### config.mk
export PLATFORM = ihp-sg13g2
export DESIGN_NAME = pipeline_trace_buffer
export DESIGN_NICKNAME = d
export VERILOG_FILES = /design/src/rtl/pipeline_trace_buffer.sv
export SDC_FILE = /design/constraint.sdc
export NUM_CORES = 2
export LEC_CHECK = 0
export BUFFER_PORTS_ARGS = -buffer_cell sg13g2_buf_2
export CORE_ASPECT_RATIO = 2
export CORE_MARGIN = 35
export CORE_UTILIZATION = 53
export CTS_CLUSTER_SIZE = 4
export DETAILED_ROUTE_END_ITERATION = 8
export GPL_ROUTABILITY_DRIVEN = 1
export PLACE_DENSITY = 0.72
export SETUP_SLACK_MARGIN = 0.4
export SLEW_MARGIN = 40
export SYNTH_ARGS = -nofsm -noshare
export SYNTH_HDL_FRONTEND = slang
export SYNTH_SLANG_ARGS = --single-unit
### constraint.sdc
create_clock -name clk -period 5.4 [get_ports clk]
set_clock_uncertainty 0.1 [all_clocks]
set_input_delay 0.81 -clock clk [delete_from_list [all_inputs] [get_ports clk]]
set_output_delay 0.81 -clock clk [all_outputs]
set_load 0.02 [all_outputs]
### src/rtl/pipeline_trace_buffer.sv
// On-chip trace capture: records {pc, watched channels} into a circular buffer
// (wrap or PC-triggered one-shot) and streams the trace out oldest-first.
module pipeline_trace_buffer #(
    parameter int DATA_W = 32,
    parameter int DEPTH  = 16,
    parameter int NUM_CH = 4
) (
    input  logic                       clk,
    input  logic                       rst,
    input  logic                       cap_en,
    input  logic [DATA_W-1:0]          pc,
    input  logic [NUM_CH*DATA_W-1:0]   ch_data,
    input  logic                       mode,
    input  logic [DATA_W-1:0]          trig_pc,
    input  logic                       arm,
    input  logic                       stop,
    input  logic                       dump,
    output logic [2:0]                 state,
    output logic [$clog2(DEPTH):0]     count,
    output logic                       rd_valid,
    output logic [DATA_W-1:0]          rd_data,
    output logic                       rd_last,
    input  logic                       rd_ready
);

    localparam int AW = $clog2(DEPTH);
    localparam int CW = AW + 1;
    localparam int NW = NUM_CH + 1;
    localparam int WW = $clog2(NW);

    typedef enum logic [2:0] {
        S_IDLE    = 3'd0,
        S_ARMED   = 3'd1,
        S_CAPTURE = 3'd2,
        S_DONE    = 3'd3,
        S_READ    = 3'd4
    } state_t;

    state_t            r_state;
    state_t            w_next_state;
    logic [DATA_W-1:0] r_mem [DEPTH][NW];
    logic [AW-1:0]     r_wptr;
    logic [AW-1:0]     r_rd_entry;
    logic [CW-1:0]     r_count;
    logic [CW-1:0]     r_rd_left;
    logic [WW-1:0]     r_rd_word;
    logic              r_mode;
    logic [DATA_W-1:0] r_trig_pc;

    logic w_full;
    logic w_trig_hit;
    logic w_wr;
    logic w_hs;
    logic w_last_beat;
    logic w_dump_go;

    assign w_full      = (r_count == CW'(DEPTH));
    assign w_trig_hit  = cap_en && (pc == r_trig_pc);
    assign w_wr        = rst && !arm && cap_en &&
                         ((r_state == S_CAPTURE) ||
                          (r_state == S_ARMED && !stop && w_trig_hit));
    assign w_hs        = (r_state == S_READ) && rd_ready;
    assign w_last_beat = (r_rd_left == CW'(1)) && (r_rd_word == WW'(NUM_CH));
    assign w_dump_go   = !arm && dump && (r_state == S_DONE);

    always_ff @(posedge clk) begin
        if (!rst) begin
            r_state <= S_IDLE;
        end else begin
            r_state <= w_next_state;
        end
    end

    always_comb begin
        w_next_state = r_state;
        if (arm) begin
            w_next_state = mode ? S_ARMED : S_CAPTURE;
        end else if (stop && (r_state == S_ARMED || r_state == S_CAPTURE)) begin
            w_next_state = S_DONE;
        end else if (dump && r_state == S_DONE) begin
            w_next_state = (r_count == '0) ? S_IDLE : S_READ;
        end else begin
            case (r_state)
                S_ARMED:   if (w_trig_hit) w_next_state = S_CAPTURE;
                S_CAPTURE: if (cap_en && r_mode && r_count == CW'(DEPTH - 1))
                               w_next_state = S_DONE;
                S_READ:    if (rd_ready && w_last_beat) w_next_state = S_IDLE;
                default:   w_next_state = r_state;
            endcase
        end
    end

    // Bookkeeping: write pointer/count during capture, read cursor during readout.
    always_ff @(posedge clk) begin
        if (!rst) begin
            r_count    <= '0;
            r_wptr     <= '0;
            r_rd_entry <= '0;
            r_rd_word  <= '0;
            r_rd_left  <= '0;
            r_mode     <= 1'b0;
            r_trig_pc  <= '0;
        end else if (arm) begin
            r_count   <= '0;
            r_wptr    <= '0;
            r_mode    <= mode;
            r_trig_pc <= trig_pc;
        end else begin
            if (w_wr) begin
                r_wptr <= r_wptr + AW'(1);
                if (!w_full) r_count <= r_count + CW'(1);
            end
            if (w_dump_go) begin
                // A full buffer may have wrapped, so its oldest entry sits at the write pointer.
                r_rd_entry <= w_full ? r_wptr : '0;
                r_rd_word  <= '0;
                r_rd_left  <= r_count;
            end else if (w_hs) begin
                if (r_rd_word == WW'(NUM_CH)) begin
                    r_rd_word  <= '0;
                    r_rd_entry <= r_rd_entry + AW'(1);
                    r_rd_left  <= r_rd_left - CW'(1);
                end else begin
                    r_rd_word <= r_rd_word + WW'(1);
                end
            end
        end
    end

    always_ff @(posedge clk) begin
        if (w_wr) begin
            r_mem[r_wptr][0] <= pc;
            for (int k = 0; k < NUM_CH; k++) begin
                r_mem[r_wptr][WW'(k + 1)] <= ch_data[k*DATA_W +: DATA_W];
            end
        end
    end

    always_comb begin
        state    = r_state;
        count    = r_count;
        rd_valid = (r_state == S_READ);
        rd_last  = rd_valid && w_last_beat;
        rd_data  = rd_valid ? r_mem[r_rd_entry][r_rd_word] : '0;
    end

endmodule

==> results.yml <==
logic_synthesis:
  yosysTopAreaCellShare_pct: 56.18
  synth_cell_types: 36
  synth_top_area_cell: "dfrbpq_1"
  syn_inst: 6067
  netlist_area_mm2: 0.1839
  postSynthAreaPerCell_um2: 30.31
  ys_seq_area_share_pct: 56.18
  yosysWarnings: 2
  synthTopCellsByArea: "dfrbpq_1, mux2_1, mux4_1, buf_16, buf_1"
  ys_ff_latch: 2109
final_layout:
  post-route-util_pct: 66.68
  nets: 9449
  seqCellArea_mm2: 0.1033
  final_cell_area_mm2: 0.2297
  drive_gt1_share_pct: 12.16
  multi_input_area_mm2: 0.06647
  instances_no_fill: 9369
  area_delta_synth_final_pct: 24.90
  fillers: 13770
sta:
  setup_tns_ps: 0
  drv_fanout: 8
  min_period_ps: 4327
  worst_hold_slack_ps: 211.9
  worst_pin_slew_ps: 1277
  max_freq_ghz: 0.2311
  rsz0062_at_grt: "false"
  setup_viol: 0
  hold_viol: 0
  report.final.slew_viol_count: 0
  finalCritPeriodShare_pct: 80.12
  relSlewSlack_pct: 49.07
drt:
  vias: 59260
  drc: 0
  drtIter0Drc: 3139
  wl_per_cell_um: 41.08
  firstDrtPassIters: 5
  wl_um: 384900
  ant_nets: 0
  viasPerCell: 6.325
clock_network:
  cts.path.max_buffers: 4
  cts_tree: "built"
  clock-sinks: 2109
  cts.repair.resized: 0
  cts_setup_buffers: 0
  cts-htree-levels: 7
  clock_latency_ps: 500
  cts-root-buf: "buf_16"
  path_clk_slew_ps: 20
  cts_hold_buf: 0
  cts-buffers-inserted: 665
setup_path:
  cpPeakStageDelay_ps: 460
  crit_path_cell_trace: "buf_2 > buf_1 > buf_1 > buf_1 > buf_1 > mux4_1 > mux4_1 > nor2b_1 > a21oi_1 > o21ai_1 > buf_2"
  end_kind: "output port"
  required_ps: 4490
  reg2reg_from: "r_trig_pc[12]"
  path_class: "register to output port"
  cpMaxStageDelayCell: "dfrbpq_1"
  worstPathArrival_ps: 3420
  startpoint_type: "register"
  cp_top_family: "buffers and inverters"
  cp_max_fo: 8
  cp.buffers_inverters: 6
  path_common_cell: "buf_1"
die:
  num_io_pins: 242
  coreArea_mm2: 0.3445
  chipHeight_um: 903.1
  die_area_mm2: 0.4394
  taps: 0
  initial_utilization_pct: 53.38
  rows: 219
  die_x_um: 486.5
global_routing:
  antenna_found_initial: 30
  grt_max_degree: 17
  grt_overflow_total: 0
  grt_pass1_vias: 63790
  grt_pass1_wl_um: 554100
  track_usage_pct: 10.99
run_status:
  violations: "max-fanout violations"
  status: "complete, but fails checks"
placement:
  port-buffer-count: 209
  place_area_mm2: 0.1944
  dp_cells: 8581
  dp_hpwl_um: 281800
  gp_congestion: 0.5004
power_and_ir_drop:
  pwr-share-clk_pct: 55.0
  swShare_pct: 15.50
  pwr-share-comb_pct: 2.3
  internal_power_mw: 42.86
  switching_power_mw: 7.865
  seqPwrFrac_pct: 42.6
  leakage_nw: 9293
  power_density_mw_per_mm2: 220.9
  ir_worst_vdd_v: 0.009921
worst_hold_path:
  worstHoldStart: "r_rd_entry[1]"
  worstHoldPathType: "register to register"
job:
  drv_cap: 0
==> flip-flops by register name (all words and copies together) (netlist names), named ones only <==
| name | count |
|---|---|
| r_trig_pc | 32 |
| r_rd_entry | 4 |
| r_rd_word | 3 |
| count | 5 |
| r_mode | 1 |
| state | 3 |
| r_rd_left | 5 |
| r_mem | 2048 |
| r_wptr | 4 |
==> kinds of logic (layout without fill, tap and decap cells) <==
| family | Yosys count | count (layout) | share of synthesized area, % |
|---|---|---|---|
| other | 1 | 2117 | 0.003946 |
| XOR/XNOR | 40 | 40 | 0.3157 |
| AND/OR/NAND/NOR | 284 | 284 | 1.360 |
| flip-flops | 2109 | 2109 | 56.18 |
| buffers and inverters | 743 | 1929 | 7.678 |
| AO/OA/AOI/OAI | 191 | 191 | 0.9997 |
| multiplexers | 2699 | 2699 | 33.46 |
==> metrics by stage <==
step | power, mW | setup slack, ps
after floorplan | 22.59 | 3031
after global placement | 22.89 | 669.5
after detailed placement | 22.92 | 630.8
after CTS | 50.67 | 716.8
after global routing | 51.54 | 598.7
final | 50.73 | 1073
==> placed cells by master, fill, tap and decap left out, types with 3 or more instances in the layout <==
| master | synthesis | routed |
|---|---|---|
| and4_1 | 3 | 3 |
| mux2_1 | 2069 | 2069 |
| nor2b_1 | 39 | 39 |
| inv_1 | 9 | 10 |
| nand2_1 | 85 | 85 |
| and2_1 | 13 | 13 |
| tiehi | 1 | 2109 |
| nand3_1 | 28 | 28 |
| a221oi_1 | 6 | 6 |
| buf_1 | 333 | 786 |
| a21oi_1 | 80 | 80 |
| buf_16 | 179 | 777 |
| nand3b_1 | 3 | 3 |
| nor4_1 | 8 | 8 |
| buf_4 | 24 | 22 |
| buf_2 | 101 | 317 |
| xnor2_1 | 28 | 28 |
| antennanp | 0 | 8 |
| nand4_1 | 32 | 32 |
| o21ai_1 | 67 | 67 |
| and3_1 | 4 | 4 |
| mux4_1 | 630 | 630 |
| xor2_1 | 12 | 12 |
| nand2b_1 | 6 | 6 |
| nor2_1 | 41 | 41 |
| dfrbpq_1 | 2109 | 2109 |
| nor3_1 | 14 | 14 |
| a22oi_1 | 35 | 35 |
| a21o_1 | 3 | 3 |
| buf_8 | 96 | 15 |
==> path summary, 6_finish.rpt <==
kind,endpoint,cells after the start,slack [ps]
worst max-delay path,rd_data[29],11,1070
worst min-delay path,register,2,210
worst max register to register,r_mem[11][88],11,1580
worst min register to register,register,2,210
==> area by class of cell <==
class	instances	area share (%)
inverter	10	0.02449
sequential	2109	44.98
clock inverter	2	0.005529
timing repair buffer	1140	4.028
multi-input combinational	3214	28.94
antenna	8	0.01896
clock buffer	777	15.34
tie	2109	6.664
==> Yosys cell counts, drive strengths merged <==
| cell | number |
|---|---|
| dfrbpq | 2109 |
| mux2 | 2069 |
| buf | 733 |
| mux4 | 630 |
| nand2 | 86 |
| a21oi | 80 |
| o21ai | 67 |
| nor2 | 42 |
| nor2b | 39 |
| a22oi | 35 |
| nand4 | 32 |
| nand3 | 28 |
| xnor2 | 28 |
| nor3 | 15 |
| and2 | 13 |
| xor2 | 12 |
| inv | 10 |
| nor4 | 10 |
| a221oi | 6 |
| nand2b | 6 |
| and3 | 4 |
| a21o | 3 |
| and4 | 3 |
| nand3b | 3 |
| or2 | 2 |
| or3 | 1 |
| tiehi | 1 |
==> tightest hold or removal path: cells and delay by family (launching register included) <==
family,cells,cell delay (ps)
AOI/OAI and AO/OA,1,50
DFF,1,170
and+or+nand+nor,1,60
==> power groups by stage <==
stage / Clock (mW) / Combinational, mW / Sequential (mW)
2_1_floorplan: 0 / 0.855 / 21.7
3_3_place_gp: 0 / 1.13 / 21.8
3_5_place_dp: 0 / 1.15 / 21.8
4_1_cts: 27.9 / 1.16 / 21.6
5_1_grt: 28.6 / 1.30 / 21.6
6_report: 27.9 / 1.19 / 21.6
==> metal layers <==
layer   routed length (um)  share of wire [%]  global-route usage, %
Metal2              222600                 58                  28.85
Metal3              153600                 40                  16.00
Metal4                8344                2.2                 0.2655
Metal5                 312              0.081                      0
Note: power is estimated with default switching activity, not from simulation.
